[src/rtl/adma_data_mover.sv]
// ---------------------------------------------------------------------------
// adma_data_mover
//   Data-phase responder for the ADMA descriptor engine. While Permiso_Transf
//   is high it moves DAT_LEN bytes between system memory (starting at DAT_ADR)
//   and the SD card data buffer, one 32-bit word per memory beat, and raises
//   transferencia_finalizada when the descriptor's data phase is complete.
//
//   Ports
//     clk, reset_n                    clock, asynchronous active-low reset
//     Permiso_Transf                  level request from the ADMA FSM
//     Data_Transfer_Direction_Select  1 = buffer->memory, 0 = memory->buffer
//     DAT_LEN / DAT_ADR               byte count (0 = 65536) / word-aligned start
//     transferencia_finalizada        done level, held until Permiso_Transf drops
//     xfer_error                      misalignment or bus timeout, valid with done
//     mem_req/we/addr/wdata/be        memory beat request, held until mem_ack
//     mem_rdata / mem_ack             memory read data / beat complete
//     buf_rd_valid/data, buf_rd_ready card->host buffer pop
//     buf_wr_valid/data, buf_wr_ready host->card buffer push
//
//   Build option
//     ADMA_MEM_TIMEOUT_EN  when defined, a mem_ack watchdog of TIMEOUT_CYC
//                          cycles ends the transfer with xfer_error set.
// ---------------------------------------------------------------------------
module adma_data_mover #(
   parameter int unsigned ADDR_W      = 64,
   parameter int unsigned LEN_W       = 16,
   parameter int unsigned TIMEOUT_CYC = 255
) (
   input  logic              clk,
   input  logic              reset_n,
   input  logic              Permiso_Transf,
   input  logic              Data_Transfer_Direction_Select,
   input  logic [LEN_W-1:0]  DAT_LEN,
   input  logic [ADDR_W-1:0] DAT_ADR,
   output logic              transferencia_finalizada,
   output logic              xfer_error,
   output logic              mem_req,
   output logic              mem_we,
   output logic [ADDR_W-1:0] mem_addr,
   output logic [31:0]       mem_wdata,
   output logic [3:0]        mem_be,
   input  logic [31:0]       mem_rdata,
   input  logic              mem_ack,
   input  logic              buf_rd_valid,
   input  logic [31:0]       buf_rd_data,
   output logic              buf_rd_ready,
   output logic              buf_wr_valid,
   output logic [31:0]       buf_wr_data,
   input  logic              buf_wr_ready
);

   typedef enum logic [2:0] {
      IDLE, LOAD, H2C_RD, H2C_PUSH, C2H_POP, C2H_WR, DONE
   } state_e;

   state_e            state_q, state_d;
   logic [ADDR_W-1:0] addr_q, addr_d;
   logic [LEN_W-1:0]  words_q, words_d;
   logic [1:0]        rem_q, rem_d;
   logic [31:0]       data_q, data_d;
   logic              err_q, err_d;
   logic              abort_q, abort_d;
   logic              in_mem;
   logic              tmo_hit;
   logic [LEN_W-1:0]  words_new;

   assign in_mem = (state_q == H2C_RD) || (state_q == C2H_WR);

   // ceil(len/4); a zero length encodes the full 2^LEN_W bytes.
   assign words_new = (DAT_LEN == '0) ? {2'b01, {(LEN_W-2){1'b0}}}
                    : {2'b00, DAT_LEN[LEN_W-1:2]} + {{(LEN_W-1){1'b0}}, |DAT_LEN[1:0]};

`ifdef ADMA_MEM_TIMEOUT_EN
   localparam int unsigned TW = $clog2(TIMEOUT_CYC + 1);
   logic [TW-1:0] tmo_q;

   // Counts cycles of an unacknowledged request; the hit fires on the
   // TIMEOUT_CYC-th such cycle so mem_req is high exactly TIMEOUT_CYC cycles.
   assign tmo_hit = in_mem && !mem_ack && (tmo_q == TW'(TIMEOUT_CYC - 1));

   always_ff @(posedge clk or negedge reset_n) begin
      if (!reset_n)                         tmo_q <= '0;
      else if (in_mem && !mem_ack && !tmo_hit) tmo_q <= tmo_q + 1'b1;
      else                                  tmo_q <= '0;
   end
`else
   assign tmo_hit = 1'b0;
   // The watchdog limit has no effect in this build.
   if (TIMEOUT_CYC == 0) begin : g_tmo_unused
   end
`endif

   always_ff @(posedge clk or negedge reset_n) begin
      if (!reset_n) begin
         state_q <= IDLE;
         addr_q  <= '0;
         words_q <= '0;
         rem_q   <= '0;
         data_q  <= '0;
         err_q   <= 1'b0;
         abort_q <= 1'b0;
      end else begin
         state_q <= state_d;
         addr_q  <= addr_d;
         words_q <= words_d;
         rem_q   <= rem_d;
         data_q  <= data_d;
         err_q   <= err_d;
         abort_q <= abort_d;
      end
   end

   always_comb begin
      state_d = state_q;
      addr_d  = addr_q;
      words_d = words_q;
      rem_d   = rem_q;
      data_d  = data_q;
      err_d   = err_q;
      abort_d = abort_q;
      unique case (state_q)
         IDLE: begin
            abort_d = 1'b0;
            if (Permiso_Transf) state_d = LOAD;
         end
         LOAD: begin
            abort_d = 1'b0;
            addr_d  = DAT_ADR;
            words_d = words_new;
            rem_d   = DAT_LEN[1:0];
            err_d   = (DAT_ADR[1:0] != 2'b00);
            if (!Permiso_Transf)                 state_d = IDLE;
            else if (DAT_ADR[1:0] != 2'b00)      state_d = DONE;
            else if (Data_Transfer_Direction_Select) state_d = C2H_POP;
            else                                 state_d = H2C_RD;
         end
         // A request in flight is never withdrawn on abort; the abort is
         // remembered and honoured once the beat is acknowledged.
         H2C_RD: begin
            if (!Permiso_Transf) abort_d = 1'b1;
            if (tmo_hit) begin
               err_d   = 1'b1;
               state_d = DONE;
            end else if (mem_ack) begin
               if (abort_q || !Permiso_Transf) state_d = IDLE;
               else begin
                  data_d  = mem_rdata;
                  state_d = H2C_PUSH;
               end
            end
         end
         H2C_PUSH: begin
            if (!Permiso_Transf) state_d = IDLE;
            else if (buf_wr_ready) begin
               addr_d  = addr_q + ADDR_W'(4);
               words_d = words_q - LEN_W'(1);
               state_d = (words_q == LEN_W'(1)) ? DONE : H2C_RD;
            end
         end
         C2H_POP: begin
            if (!Permiso_Transf) state_d = IDLE;
            else if (buf_rd_valid) begin
               data_d  = buf_rd_data;
               state_d = C2H_WR;
            end
         end
         C2H_WR: begin
            if (!Permiso_Transf) abort_d = 1'b1;
            if (tmo_hit) begin
               err_d   = 1'b1;
               state_d = DONE;
            end else if (mem_ack) begin
               addr_d  = addr_q + ADDR_W'(4);
               words_d = words_q - LEN_W'(1);
               if (abort_q || !Permiso_Transf) state_d = IDLE;
               else state_d = (words_q == LEN_W'(1)) ? DONE : C2H_POP;
            end
         end
         DONE: begin
            if (!Permiso_Transf) state_d = IDLE;
         end
         default: state_d = IDLE;
      endcase
   end

   // Outputs decode only registered state, so they are glitch-free beat to
   // beat and all drop together on an asynchronous reset.
   assign transferencia_finalizada = (state_q == DONE);
   assign xfer_error   = (state_q == DONE) && err_q;
   assign mem_req      = in_mem;
   assign mem_we       = (state_q == C2H_WR);
   assign mem_addr     = addr_q;
   assign mem_wdata    = data_q;
   assign buf_rd_ready = (state_q == C2H_POP);
   assign buf_wr_valid = (state_q == H2C_PUSH);
   assign buf_wr_data  = data_q;

   always_comb begin
      mem_be = '0;
      if (in_mem) begin
         mem_be = 4'b1111;
         if ((state_q == C2H_WR) && (words_q == LEN_W'(1))) begin
            unique case (rem_q)
               2'd1:    mem_be = 4'b0001;
               2'd2:    mem_be = 4'b0011;
               2'd3:    mem_be = 4'b0111;
               default: mem_be = 4'b1111;
            endcase
         end
      end
   end

endmodule
[config.mk]
export PLATFORM = ihp-sg13g2
export DESIGN_NAME = adma_data_mover
export DESIGN_NICKNAME = d
export VERILOG_FILES = /design/src/rtl/adma_data_mover.sv
export SDC_FILE = /design/constraint.sdc
export NUM_CORES = 1
export LEC_CHECK = 0
export BUFFER_PORTS_ARGS = -buffer_cell sg13g2_buf_2
export CORE_ASPECT_RATIO = 0.9
export CORE_MARGIN = 24
export CORE_UTILIZATION = 57
export CTS_CLUSTER_SIZE = 6
export DETAILED_ROUTE_END_ITERATION = 7
export HOLD_SLACK_MARGIN = 0.03
export PLACE_DENSITY_LB_ADDON = 0.2
export SETUP_SLACK_MARGIN = 0.05
export SYNTH_ARGS = -nofsm -noshare
export SYNTH_HDL_FRONTEND = slang
export SYNTH_SLANG_ARGS = --single-unit
export TNS_END_PERCENT = 30
[constraint.sdc]
create_clock -name clk -period 4.8 [get_ports clk]
set_clock_uncertainty 0.2 [all_clocks]
set_input_delay 0.96 -clock clk [delete_from_list [all_inputs] [get_ports clk]]
set_output_delay 0.96 -clock clk [all_outputs]
set_load 0.02 [all_outputs]
; Word-level counts from Yosys, hierarchy flattened
; Cells that the tools add are included.
[totals]
reg_bits = 119
latch_bits = 0
mem_bits_rw = 0
romBits = 0
inputBits = 151
output_inout_bits = 138
word_cells = 85
memories = 0
[classes]
addsub = 3
n_mul = 0
n_div = 0
n_lt_le_gt_ge = 0
eq_ne = 22
shifts = 0
mux = 35
bitwise = 0
reduce_logical = 18
[ops]
columns = operator, n
row1 = 64-bit 2-to-1 mux, 3
row2 = 64-bit one-hot mux with 3 select lines, 1
row3 = 32-bit 2-to-1 mux, 4
row4 = "64-bit by 3-bit adder with 64-bit output, second input constant", 1
row5 = 32-bit one-hot mux with 2 select lines, 1
row6 = 16-bit 2-to-1 mux, 3
row7 = 16-bit one-hot mux with 3 select lines, 1
row8 = 3-bit 2-to-1 mux, 13
row9 = 3-bit one-hot mux with 7 select lines, 1
row10 = "16-bit by 1-bit == test with 1-bit output, second input constant", 1
row11 = 16-bit logical NOT, 1
row12 = "2-bit inequality test, second input constant", 8
row13 = "16-bit by 1-bit subtractor with 16-bit output, second input constant", 1
row14 = 14-bit by 1-bit adder with 15-bit output, 1
row15 = 15-bit 2-to-1 mux, 1
row16 = 4-bit one-hot mux with 3 select lines, 1
row17 = "3-bit == test, second input constant", 3
row18 = 4-bit 2-to-1 mux, 2
row19 = "3-bit by 2-bit == test with 1-bit output, second input constant", 2
row20 = 6-bit AND reduction, 1
row21 = 2-bit nonzero test, 3
row22 = 2-bit OR reduction, 3
row23 = 5-bit AND reduction, 1
row24 = "2-bit == test, second input constant", 2
row25 = 15 further kinds, 19

; Depth between registers and ports, before layout
; Gate-level depths: netlist (run 1).
[depth]
depth_word = 5
depth_mapped = 10
depth_no_buf = 6

; Worst setup path before layout (run 1)
; Ideal clock, no wire load.
[synth_timing]
path_kind = input -> register
start = input DAT_LEN[4]
end = register words_q[12]
setup_time_ps = 139
t_arrival_ps = 1920
required_time_ps = 4461
path_slack_ps = 2541
path_stages = 8
path_buffers = 2
path_cell_list = buf_2 -> nand4_1 -> nor4_2 -> and4_1 -> buf_1 -> nand2_1 -> xor2_1 -> a221oi_1
[synth_between]
elab_chain_len = 3
word_cells_on_any_way = 4
cone_classes = 1 x add/sub / 2 x mux / 1 x reduce/logical
[synth_rtl]
columns = element, line
row1 = start: declaration, 33  ; input logic [LEN_W-1:0] DAT_LEN,
row2 = 14-bit by 1-bit adder with 15-bit output / 16-bit logical NOT (equally long branches), "71, 70"
row3 = 15-bit 2-to-1 mux (*), 70  ; assign words_new = (DAT_LEN == '0) ? {2'b01, {(LEN_W-2){1'b0}}}
row4 = 16-bit one-hot mux with 3 select lines (*), 121  ; unique case (state_q)
row5 = end signal: assignment, 105  ; words_q <= words_d;
row6 = end: declaration, 58  ; logic [LEN_W-1:0] words_q, words_d;
; Mark *: on every way between the ends. The rest lies on a longest branch, timed or not.
; A chain may end at the register's enable or synchronous reset.

; Worst setup path after layout (run 1)
[layout_timing]
start = register words_q[2]
end = output mem_be[2]
[layout_between]
elab_chain_len = 4
[layout_rtl]
columns = element, line
row1 = 16-bit by 1-bit == test with 1-bit output, 202  ; if ((state_q == C2H_WR) && (words_q == LEN_W'(1))) begin
row2 = 1-bit logical AND, 202
row3 = 4-bit 2-to-1 mux, 202
row4 = 4-bit 2-to-1 mux, 200  ; if (in_mem) begin
row5 = end: declaration, 41  ; output logic [3:0] mem_be,
; No other way between the ends.

==> results of run 1 <==
## state kept, by name, indices dropped and copies added, names as in the netlist
name         cells
mem_addr        64
buf_wr_data     32
words_q         16
state_q          3
rem_q            2
abort_q          1
err_q            1
## kinds of logic after synthesis
family	share of synthesized area (%)
compound gates	18.08
xor+xnor	1.753
mux	1.031
buf+inv	10.43
flops	41.42
simple gates	27.28
## cells in the final DEF, fill, tap and decap left out, types with 2 or more instances in the layout
cell | netlist | layout
sg13g2_o21ai_1 | 72 | 72
sg13g2_and4_2 | 3 | 3
sg13g2_xor2_1 | 9 | 9
sg13g2_nand3b_1 | 3 | 3
sg13g2_or4_1 | 2 | 2
sg13g2_xnor2_1 | 8 | 8
sg13g2_a21oi_1 | 115 | 115
sg13g2_nor2b_1 | 41 | 41
sg13g2_a22oi_1 | 39 | 39
sg13g2_a221oi_1 | 16 | 16
sg13g2_nand2b_1 | 13 | 13
sg13g2_nor3_1 | 29 | 29
sg13g2_and2_1 | 11 | 11
sg13g2_buf_16 | 0 | 16
sg13g2_a21o_1 | 14 | 14
sg13g2_buf_8 | 11 | 33
sg13g2_buf_2 | 18 | 288
sg13g2_nor2_1 | 82 | 82
sg13g2_nand2_1 | 73 | 73
sg13g2_nor4_1 | 15 | 15
sg13g2_dfrbpq_1 | 119 | 119
sg13g2_nor4_2 | 5 | 5
sg13g2_mux2_1 | 8 | 8
sg13g2_and4_1 | 19 | 19
sg13g2_inv_1 | 48 | 57
sg13g2_nand3_1 | 62 | 62
sg13g2_buf_1 | 84 | 89
sg13g2_or3_1 | 4 | 4
sg13g2_or2_1 | 8 | 8
sg13g2_and3_1 | 9 | 9
sg13g2_nand4_1 | 34 | 34
## per-layer routing
layer   vias to the layer above  share of wire (%)  GRT usage [%]
Metal3                      332                 44          19.52
Metal4                        4                4.5         0.2408
Metal2                     3915                 52          31.80
Metal5                        -              0.078              0
Metal1                     4159                  -              -
## layout make-up
cell class	count	area share [%]
multi-input cells	697	38.33
flip-flops and latches	119	32.97
repair buffers	377	18.43
clock buffers	49	8.508
inverters	48	1.478
clock inverters	9	0.2771
## power by group
part	internal, W	total [W]	switching [W]
Sequential	0.00202	0.00238	0.000356
Clock	0.000991	0.00139	0.000401
Combinational	0.000745	0.00200	0.00125
## per-stage QoR
step                      hold WS, ns  cells  utilization (%)
final                         0.08868   1299            74.32
after detailed placement      0.09029   1241            67.80
after CTS                     0.09298   1299            74.32
after global placement        0.07464   1241            67.80
after global routing           0.1100   1299            74.32
after floorplan               0.06156    989                -
## worst max-delay path, cell delays in order (launching register included)
cell and delay (ns):
sg13g2_dfrbpq_1 0.18, sg13g2_nor4_1 0.32, sg13g2_nand4_1 0.26, sg13g2_nor3_1 0.29
sg13g2_a21oi_1 0.15, sg13g2_buf_2 0.13
## worst min path at each step
stage / startpoint / end / slack (ns)
global route: words_q[15] / words_q[15] / 0.11
finish: err_q / err_q / 0.09
detailed placement: words_q[15] / words_q[15] / 0.09
global placement: words_q[15] / words_q[15] / 0.07
CTS: err_q / err_q / 0.09
floorplan: err_q / err_q / 0.06
==> results by stage, run 1 <==
Power and ir drop:
- In this run the power density over the cells is approximately 330 nW/µm².
- After layout, the design draws a total of 0.005767 W.
- The reported leakage power is between 500 and 600 nW.
- Across the VDD grid, the largest voltage drop is 7.067 mV.

Setup path:
- The worst setup path is captured at an output pin.
- The largest fanout of any net on the critical path is 4.
- The most critical setup path has its endpoint at mem_be[2].
- The worst setup slack for register-to-register paths is 2.41 ns.
- The setup path with the least slack is of type reg -> out.
- At the worst endpoint, the required time is ~3.6 ns.
- Tracing the worst setup path back leads to its startpoint at words_q[2].
- The worst setup path is launched from a flip-flop.
- The endpoint identified for the worst register-to-register timing path is mem_addr[44].
- Data arrives at the worst endpoint at between 1.5 and 2 ns.
- The worst register-to-register path begins at state_q[1].
- The logic depth of the worst register-to-register path is 10.

Global routing:
- Entering global routing, the biggest net connects 17 pins.
- The number of global-route vias before repair was 8178.
- For this run the aggregate overflow at the end of global routing stands at 0.
- The first global-routing pass estimated between 60000 and 70000 µm of wire.
- The overall fraction of global-route tracks in use is roughly an eighth.
- The number of antenna violations at the first check in global routing is 0.

Flow run:
- Max-cap violations in this run came to 0.

Synthesis:
- The share of the synthesized area in the top cell type is 41.42%.
- Synthesis produced a netlist with a net count of between 1000 and 1500.
- The biggest area contributor in the post-synthesis netlist is sg13g2_dfrbpq_1.
- The sequential-to-total area share from yosys stat is between 40% and 50%.
- The most used standard cell by instance count after synthesis is sg13g2_dfrbpq_1.
- The average instance area after synthesis is 14.23 µm².
- The flip-flop cell with the highest count after synthesis is sg13g2_dfrbpq_1.
- For this run, the number of Yosys warnings is 1.
- Synthesis produced between 900 and 1000 cells.
- By area the synthesized netlist is led by sg13g2_dfrbpq_1 (41%), sg13g2_a21oi_1 (7.4%), sg13g2_o21ai_1 (4.6%).
- The number of synthesized register bits is between 100 and 150.
- In this run, distinct cell masters in the synthesized netlist total 34.
- The total standard cell area after synthesis is between 10000 and 15000 µm².
- By count the netlist is led by sg13g2_dfrbpq_1 (119), sg13g2_a21oi_1 (115), sg13g2_buf_1 (84).

Drt:
- The total Metal4 wirelength after detailed routing is between 1500 and 2000 µm.
- The number of nets with antenna violations after detailed routing is 0.
- The initial DRC count is 730.
- Using the TritonRoute via totals, the vias-per-cell ratio works out to ~6.5.
- The residual DRC count is 0.
- The count of vias placed by the detailed router is 8410.
- The detailed router put a total of roughly 21000 µm of wire on Metal2.
- The detailed-route wire length is 40830 µm.
- The routed length on Metal3 is between 15000 and 20000 µm.
- The number of detailed-routing iterations run before antenna repair is 5.
- After detailed routing, the average wire length per cell comes to 31.43 µm.

Clock tree:
- Once the clock tree was built, the resizer swapped 0 gates to a different size.
- The number of H-tree branching levels is 5.
- In this run the post-CTS setup repair buffer count came out at 0.
- The TritonCTS buffer count is 49.
- In this run the deepest clock path goes through 3 buffers.
- The number of buffers inserted by hold repair at cts is 0.
- The tree is rooted in a sg13g2_buf_8.
- The later pin in the worst-skew pair is clocked with a latency of 0.36 ns.
- The clock sink total is around 120.
- TritonCTS built the clock tree.
- Clock-pin slew was measured on the worst setup and hold paths at approximately 0.020 ns.

Placed design:
- The HPWL after detailed placement is about 33000 µm.
- Before CTS, the worst setup slack after placement is about 1.9 ns.
- The count of buffers inserted at the top-level ports is about 290.
- The placed instances occupy a cell area of roughly 16000 µm².
- The final weighted congestion in routability-driven placement is around 0.64.

Cells and area:
- The finished layout cell area is between 15000 and 20000 µm².
- The area of the multi-input gates is 6777 µm².
- Across the whole layout, storage elements account for between 5000 and 6000 µm².
- 0 antenna diodes ended up in the layout.
- The layout overhead on the synthesized area is 25.62%.
- The final layout contains ~1400 nets.
- The number of filler instances in the final layout is 1097.
- The ratio of cells with drive above 1 in the final layout is approximately 27%.

Worst hold path:
- The worst min-delay path category is reg -> reg.
- The hold path depth is 2.

Floorplanning:
- The effective utilization at floorplan is 59.17%.
- The core outline area is 23790 µm².
- During tapcell insertion the tool placed 0 well taps.
- The die outline width is between 200 and 250 µm.
- The number of rows created at floorplan is 38.
- The number of top-level pins is between 200 and 300.
- The die covers around 42000 µm².
- The height of the die is 197.1 µm.

STA:
- The total negative slack is 0 ns.
- The number of slew-limit violations in the final report was 0.
- The final worst setup slack is approximately 1.9 ns.
- The worst pin sits at a relative slew slack of 80.87%.
- At the pin with the least slew margin, the transition time is approximately 0.48 ns.
- Setup repair after global routing left no endpoint under its margin.
- The number of max-fanout violations in the final report is 1.
- The clock period minus worst slack is 2.860 ns.
- The part of the cycle the worst path needs is between 50% and 60%.
- The upper clock frequency limit is around 350 MHz.
- The final setup violation count is 0.
- The count of endpoints failing hold in the final timing report is 0.

Outcome:
- The checks that failed: max-fanout violations.
- The run finished, with violations left.
No activity file was read; power rests on OpenSTA's default activity.
==> inputs of run 2 (changes only) <==
- CORE_UTILIZATION: 57 -> 48
- clock period: 4.8 -> 2.4 ns (I/O delays scaled with it)
==> results by stage, run 2 (synthesis gave the netlist of run 1 again) <==
Outcome:
- The run finished, with violations left.
- The checks that failed: max-fanout violations.

STA:
- Setup repair after global routing left no endpoint under its margin.
- The clock period minus worst slack is 2.189 ns.
- The worst hold slack across all endpoints is roughly 0.082 ns.
- The count of endpoints failing hold in the final timing report was 0.
- The remaining max-slew budget at the tightest pin is roughly 83%.
- The total negative slack is 0 ns.
- The final setup violation count is 0.
- The transition time at the pin with the least slew margin is between 0.4 and 0.5 ns.
- The number of max-fanout violations in the final report is 1.
- Static timing analysis puts the maximum clock frequency at ~460 MHz.
- The number of slew-limit violations in the final report is 0.
- The part of the cycle the worst path needs is between 90% and 100%.
- Across all setup checks in the final design, the least slack found is between 0.2 and 0.25 ns.

Global routing:
- The number of antenna violations at the first check in global routing came to 0.
- Entering global routing, the biggest net connects 17 pins.
- In the global route stage, Metal4 resource usage came out at 0%.
- Global routing used between 20% and 30% of the available Metal2 tracks.
- The number of global-route vias before repair was 8206.
- The remaining global-route overflow is 0.
- The overall fraction of global-route tracks in use is roughly 11%.
- The global routing Metal3 resource utilization is 18.26%.
- The most heavily used metal layer in global routing is Metal2.
- The first-pass GRT wire length is approximately 61000 µm.

Drt:
- After detailed routing, the Metal3 layer carries 18890 µm of wire.
- Detailed routing inserted a total of 8297 vias.
- The number of detailed-routing iterations run before antenna repair is 5.
- For this block, wires on Metal2 add up to ~21000 µm.
- The total Metal4 wirelength after detailed routing is 949 µm.
- The detailed-route wire length is roughly 41000 µm.
- The detailed-route wire length per cell is approximately 31 µm.
- The number of nets with antenna violations after detailed routing is 0.
- After detailed routing, the number of vias per cell comes to 6.276.
- The residual DRC count is 0.
- The detailed router finished its first iteration with roughly 430 violations.

Clock tree:
- The clock sink total is 119.
- The CTS tree is built.
- In this run the post-CTS setup repair buffer count came out at 0.
- The number of H-tree branching levels is 5.
- The maximum clock insertion buffer count is 3.
- Clock-pin slew was measured on the worst setup and hold paths at roughly 0.02 ns.
- The TritonCTS buffer count is 49.
- The root cell of the clock tree is sg13g2_buf_8.
- The clock insertion delay at the later pin of the skew report is 0.37 ns.
- The total of cells resized after clock tree synthesis is 1.
- Buffers inserted to repair hold after CTS numbered 0.

Setup path:
- The data arrival at the endpoint of the critical path is 1.51 ns.
- The critical path capture point type is an output pin.
- The worst register-to-register path has a setup slack of between 0.3 and 0.4 ns.
- The launching element type of the critical path is a flip-flop.
- In this run the critical register-to-register path is launched from mem_addr[17].
- The critical path in this run is classified as reg -> out.
- The largest fanout of any net on the critical path is 4.
- The endpoint identified for the worst register-to-register timing path is mem_addr[37].
- The critical path data required time is 1.72 ns.
- The worst register-to-register path has a depth of 7.

Worst hold path:
- The path with the worst hold slack has its endpoint at mem_addr[15].
- The launch instance of the worst min-delay path is DAT_ADR[15].
- Along the worst hold path, the cell count comes to 3.
- The worst min-delay path category is in -> reg.

Cells and area:
- The layout overhead on the synthesized area is 27.11%.
- Once layout is complete, the cells apart from fillers number roughly 1300.
- In the layout the commonest cells are sg13g2_buf_2 (302), sg13g2_dfrbpq_1 (119), sg13g2_a21oi_1 (115), sg13g2_buf_1 (98), sg13g2_nor2_1 (82).
- The flip-flop count of the largest register, all copies and words added is 64.
- The number of nets in the final layout is 1466.
- The ratio of cells with drive above 1 in the final layout is roughly 28%.
- The repair_antennas step left the layout with diodes totalling 0.
- The library cell used most frequently in the layout, excluding fill and tap cells, is sg13g2_buf_2.

Floorplanning:
- For this floorplan the total number of well-tap instances is 0.
- The floorplan step set the die width to approximately 230 µm.
- For this design the top-level I/O count stands at slightly below 300.
- The effective utilization at floorplan is 49.12%.
- The area enclosed by the die boundary is ~48000 µm².
- The floorplan has between 40 and 50 rows.
- In this run the standard cell core region covers around 29000 µm².
- The height of the die is 210.4 µm.

Power and ir drop:
- The peak supply drop is 9.926 mV.
- Summed over all cells, the static leakage comes to slightly below 800 nW.
- The power per cell area is between 600 and 700 nW/µm².

Placed design:
- Prior to clock tree synthesis, the placed netlist has a worst setup slack of approximately 0.25 ns.
- The final weighted congestion in routability-driven placement is roughly 0.58.
- The wire-length estimate of the detail-placed layout is 34080 µm.
- The placed cell count is between 1000 and 1500.
- The count of buffers inserted at the top-level ports is ~290.

Flow run:
- The max-cap violation count is 0.
-- run 2: cell count changes in the layout (fill, tap and decap cells not counted) --
cell and change:
sg13g2_nor4_1 -1, sg13g2_buf_1 +9, sg13g2_nor4_2 +1, sg13g2_buf_2 +14, sg13g2_nor3_2 +1, sg13g2_nor3_1 -1
-- run 2: area by class of cell --
type,count,area (µm²)
multi-input cells,697,6795
inverters,48,261.3
fillers,1572,10760
clock buffers,49,1504
flip-flops and latches,119,5830
repair buffers,400,3451
clock inverters,9,48.99
-- run 2: power by group --
group,internal [W],switching [W]
clock network,0.00198,0.000808
logic,0.00153,0.00249
registers,0.00404,0.000720
total,0.00756,0.00401
-- run 2: layer usage --
metal	vias to the layer above	share of wire (%)
Metal1	4220	-
Metal2	3899	52
Metal3	176	46
Metal4	2	2.3
Metal5	-	0.0024
-- run 2: how the worst max path moves through the flow --
| stage | from | end | cells past startpoint |
|---|---|---|---|
| 2_1_floorplan | DAT_LEN[4] | words_q[12] | 8 |
| 3_3_place_gp | Permiso_Transf | mem_addr[7] | 8 |
| 4_1_cts | words_q[3] | mem_be[2] | 5 |
| 5_1_grt | words_q[3] | mem_be[1] | 5 |
| 6_report | words_q[3] | mem_be[3] | 5 |
| 3_5_place_dp | Permiso_Transf | mem_addr[7] | 8 |
-- run 2: worst max-delay path, cell delays in order, from the launching register on --
cell,delay (ns)
sg13g2_dfrbpq_1,0.20
sg13g2_nor4_2,0.24
sg13g2_nand4_1,0.29
sg13g2_nor3_2,0.20
sg13g2_a21oi_1,0.10
sg13g2_buf_2,0.11
-- run 2: through the flow --
step                      total power (W)  area, µm²  util [%]
after floorplan                  0.007223      14070         -
after global placement           0.008726      16320     56.95
after detailed placement         0.008787      16320     56.95
after CTS                         0.01161      17880     62.41
after global routing              0.01220      17890     62.44
final                             0.01157      17890     62.44
==> inputs of run 3 (changes only) <==
--- a/config.mk
+++ b/config.mk
@@ -7,7 +7,6 @@
 export LEC_CHECK = 0
 export BUFFER_PORTS_ARGS = -buffer_cell sg13g2_buf_2
-export CORE_ASPECT_RATIO = 0.9
 export CORE_MARGIN = 24
-export CORE_UTILIZATION = 48
+export CORE_UTILIZATION = 53
 export CTS_CLUSTER_SIZE = 6
 export DETAILED_ROUTE_END_ITERATION = 7
==> constraint.sdc (replaced) <==
create_clock -name clk -period 2.39 [get_ports clk]
set_clock_uncertainty 0.2 [all_clocks]
set_input_delay 0.3585 -clock clk [delete_from_list [all_inputs] [get_ports clk]]
set_output_delay 0.3585 -clock clk [all_outputs]
set_load 0.02 [all_outputs]
==> results by stage, run 3 (synthesis gave the netlist of run 1 again) <==
Floorplanning:
- The core outline area is ~26000 µm².
- The area enclosed by the die boundary is approximately 45000 µm².
- The inserted tap cell count is 0.
- The number of top-level pins is 289.
- The height of the die is about 210 µm.
- The die outline width is between 200 and 250 µm.
- The number of rows created at floorplan is between 40 and 50.
- The initial utilization of the core area, before any placement, comes to a little over half.

Clock tree:
- Counting every sink on the clock net gives 119.
- The number of setup buffers added after CTS is 0.
- CTS built an H-tree with a depth of 5.
- The clock-pin slew on the worst setup and hold paths is around 0.02 ns.
- The TritonCTS buffer count is 49.
- The clock passes through at most 3 buffers.
- TritonCTS built the clock tree.
- The root buffer cell chosen for the clock tree is sg13g2_buf_8.
- For the worst-skew pair, the clock arrives at the later sink with an insertion delay of roughly 0.37 ns.

Power and ir drop:
- The combinational power share is a little over a third.
- The power per cell area is ~600 nW/µm².
- Cell internal power was estimated by the tool at 0.007688 W.
- The proportion of power drawn by flip-flops and latches is roughly two fifths.
- The fraction of power spent switching nets is about a third.
- IR analysis of the VDD net gives a maximum drop of ~11 mV.
- After layout, the design draws a total of about 0.012 W.
- The relative contribution of the clock network to total power is 23.9%.
- The analysis attributes to cell leakage a power of about 570 nW.
- For this design the total switching power over the nets is 0.004052 W.

Drt:
- The number of nets with antenna violations after detailed routing is 0.
- After detailed routing, the total wire length is between 40000 and 50000 µm.
- The detailed-route wire length per cell is between 20 and 30 µm.
- The count of vias placed by the detailed router is ~8900.
- The residual DRC count is 0.
- The number of detailed-routing iterations run before antenna repair is 4.
- The initial DRC count is around 540.
- After detailed routing, the number of vias per cell comes to roughly 6.2.

STA:
- The final worst setup slack is 0.2246 ns.
- The number of max-fanout violations in the final report came to 1.
- The total negative slack is 0 ns.
- Dividing the final minimum period by the clock period gives between 90% and 100%.
- The final setup violation count is 0.
- The number of slew-limit violations in the final report is 0.
- Setup repair after global routing left no endpoint under its margin.
- The count of endpoints failing hold in the final timing report was 0.
- Headroom to the max-slew limit came out at approximately 83%.
- For the pin with the worst max-slew slack, the measured transition is 0.4153 ns.
- The upper clock frequency limit is about 460 MHz.
- The clock period minus worst slack is roughly 2.2 ns.

Worst hold path:
- The worst min-delay path category is in -> reg.

Placed design:
- The count of buffers inserted at the top-level ports is about 290.
- At the placement stage, the worst setup path has a slack of between 0.2 and 0.3 ns.
- The congestion estimate from routability-driven global placement came to 0.6196.
- Detailed placement ended at an HPWL of between 30000 and 40000 µm.

Outcome:
- The run finished, with violations left.
- The checks that failed: max-fanout violations.

Global routing:
- The total overflow left after global routing is 0.
- The first-pass GRT wire length is roughly 63000 µm.
- Entering global routing, the biggest net connects 17 pins.
- Global routing used 12.29% of the available tracks.
- The number of global-route vias before repair is between 8000 and 9000.
- The number of antenna violations at the first check in global routing was 0.

Setup path:
- The largest fanout of any net on the critical path is 7.
- Data on the critical path is required at its endpoint by between 2 and 2.5 ns.
- The class of the most critical setup path is reg -> reg.
- STA classifies the critical path endpoint as a flip-flop.
- The worst setup path is launched from a flip-flop.
- STA puts the critical path data arrival time at between 2 and 2.5 ns.

Cells and area:
- The number of nets in the final layout is ~1600.
- The number of diodes added for antenna fixing is 0.
- Leaving out fill and tap cells, the most frequent cell in the layout is sg13g2_buf_2.
- The flip-flop count of the largest register, all copies and words added is 64.
- Counting the fill cells in the layout gives 1093.
- The area of the multi-input gates is about 6800 µm².
- In the layout the commonest cells are sg13g2_buf_2 (295), sg13g2_dfrbpq_1 (119), sg13g2_a21oi_1 (115), sg13g2_dlygate4sd3_1 (107), sg13g2_buf_1 (93).
- Of the cells placed in the final design, the portion with a size suffix greater than 1 is 25.19%.
- Relative to the synthesized area, the layout overhead comes to 38.79%.
- The area taken by flip-flops and latches is just under 6000 µm².

Flow run:
- Across the run, the number of max-cap violations was 0.
run 3: cell types whose count changed in the layout (fill, tap and decap cells not counted):
cell,before,now
sg13g2_nor3_1,28,29
sg13g2_dlygate4sd3_1,0,107
sg13g2_buf_1,98,93
sg13g2_nor2_2,1,2
sg13g2_buf_2,302,295
sg13g2_nor3_2,2,1
sg13g2_nor2_1,82,81
run 3: timing repair:
item / CTS / global route
setup endpoints to repair: 0 / 7
resized for setup: 0 / 2
hold buffers: 106 / 1
endpoints found under the hold margin: 98 / 1
run 3: through the flow:
step           instance area, µm²  std cells  hold slack (ns)  util [%]
6_report                    19530       1417          0.04655     75.61
5_1_grt                     19530       1417          0.03123     75.61
4_1_cts                     19500       1416          0.03010     75.50
3_5_place_dp                16220       1252          0.08573     62.78
3_3_place_gp                16220       1252          0.07476     62.78
2_1_floorplan               14070        989          0.06156         -
run 3: path summary, 6_finish.rpt:
| path | from | endpoint | slack [ns] | depth (start not counted) |
|---|---|---|---|---|
| max reg2reg | mem_addr[17] | mem_addr[48] | 0.22 | 7 |
| min in group asynchronous | reset_n | mem_addr[31] | 0.07 | 1 |
| min reg2reg | err_q | err_q | 0.08 | 2 |
| min | DAT_ADR[23] | mem_addr[23] | 0.05 | 4 |
| max | mem_addr[17] | mem_addr[48] | 0.22 | 7 |
| max in group asynchronous | reset_n | buf_wr_data[19] | 1.33 | 4 |
run 3: layout make-up:
| class | instances | share of cell area (%) |
|---|---|---|
| clock buffers | 49 | 7.700 |
| inverters | 48 | 1.338 |
| repair buffers | 495 | 26.10 |
| multi-input cells | 697 | 34.77 |
| clock inverters | 9 | 0.2508 |
| flip-flops and latches | 119 | 29.84 |
run 3: power by group through the flow:
stage | combinational, W | clock [W] | sequential (W)
floorplan | 0.00231 | 0 | 0.00494
global placement | 0.00393 | 0 | 0.00472
detailed placement | 0.00398 | 0 | 0.00475
CTS | 0.00414 | 0.00281 | 0.00474
global route | 0.00456 | 0.00292 | 0.00486
finish | 0.00417 | 0.00281 | 0.00476
run 3: routing by layer:
layer	routed length, µm	global-route usage, %
Metal2	22710	31.53
Metal3	18150	18.83
Metal4	1517	0.1763
Metal5	54	0
run 3: critical path: stages, from the launching register on:
cell and delay (ns):
sg13g2_dfrbpq_1 0.24, sg13g2_and4_1 0.29, sg13g2_nand4_1 0.40, sg13g2_nor3_2 0.29, sg13g2_buf_1 0.20, sg13g2_nand3_1 0.23
sg13g2_nor2_1 0.11, sg13g2_o21ai_1 0.08
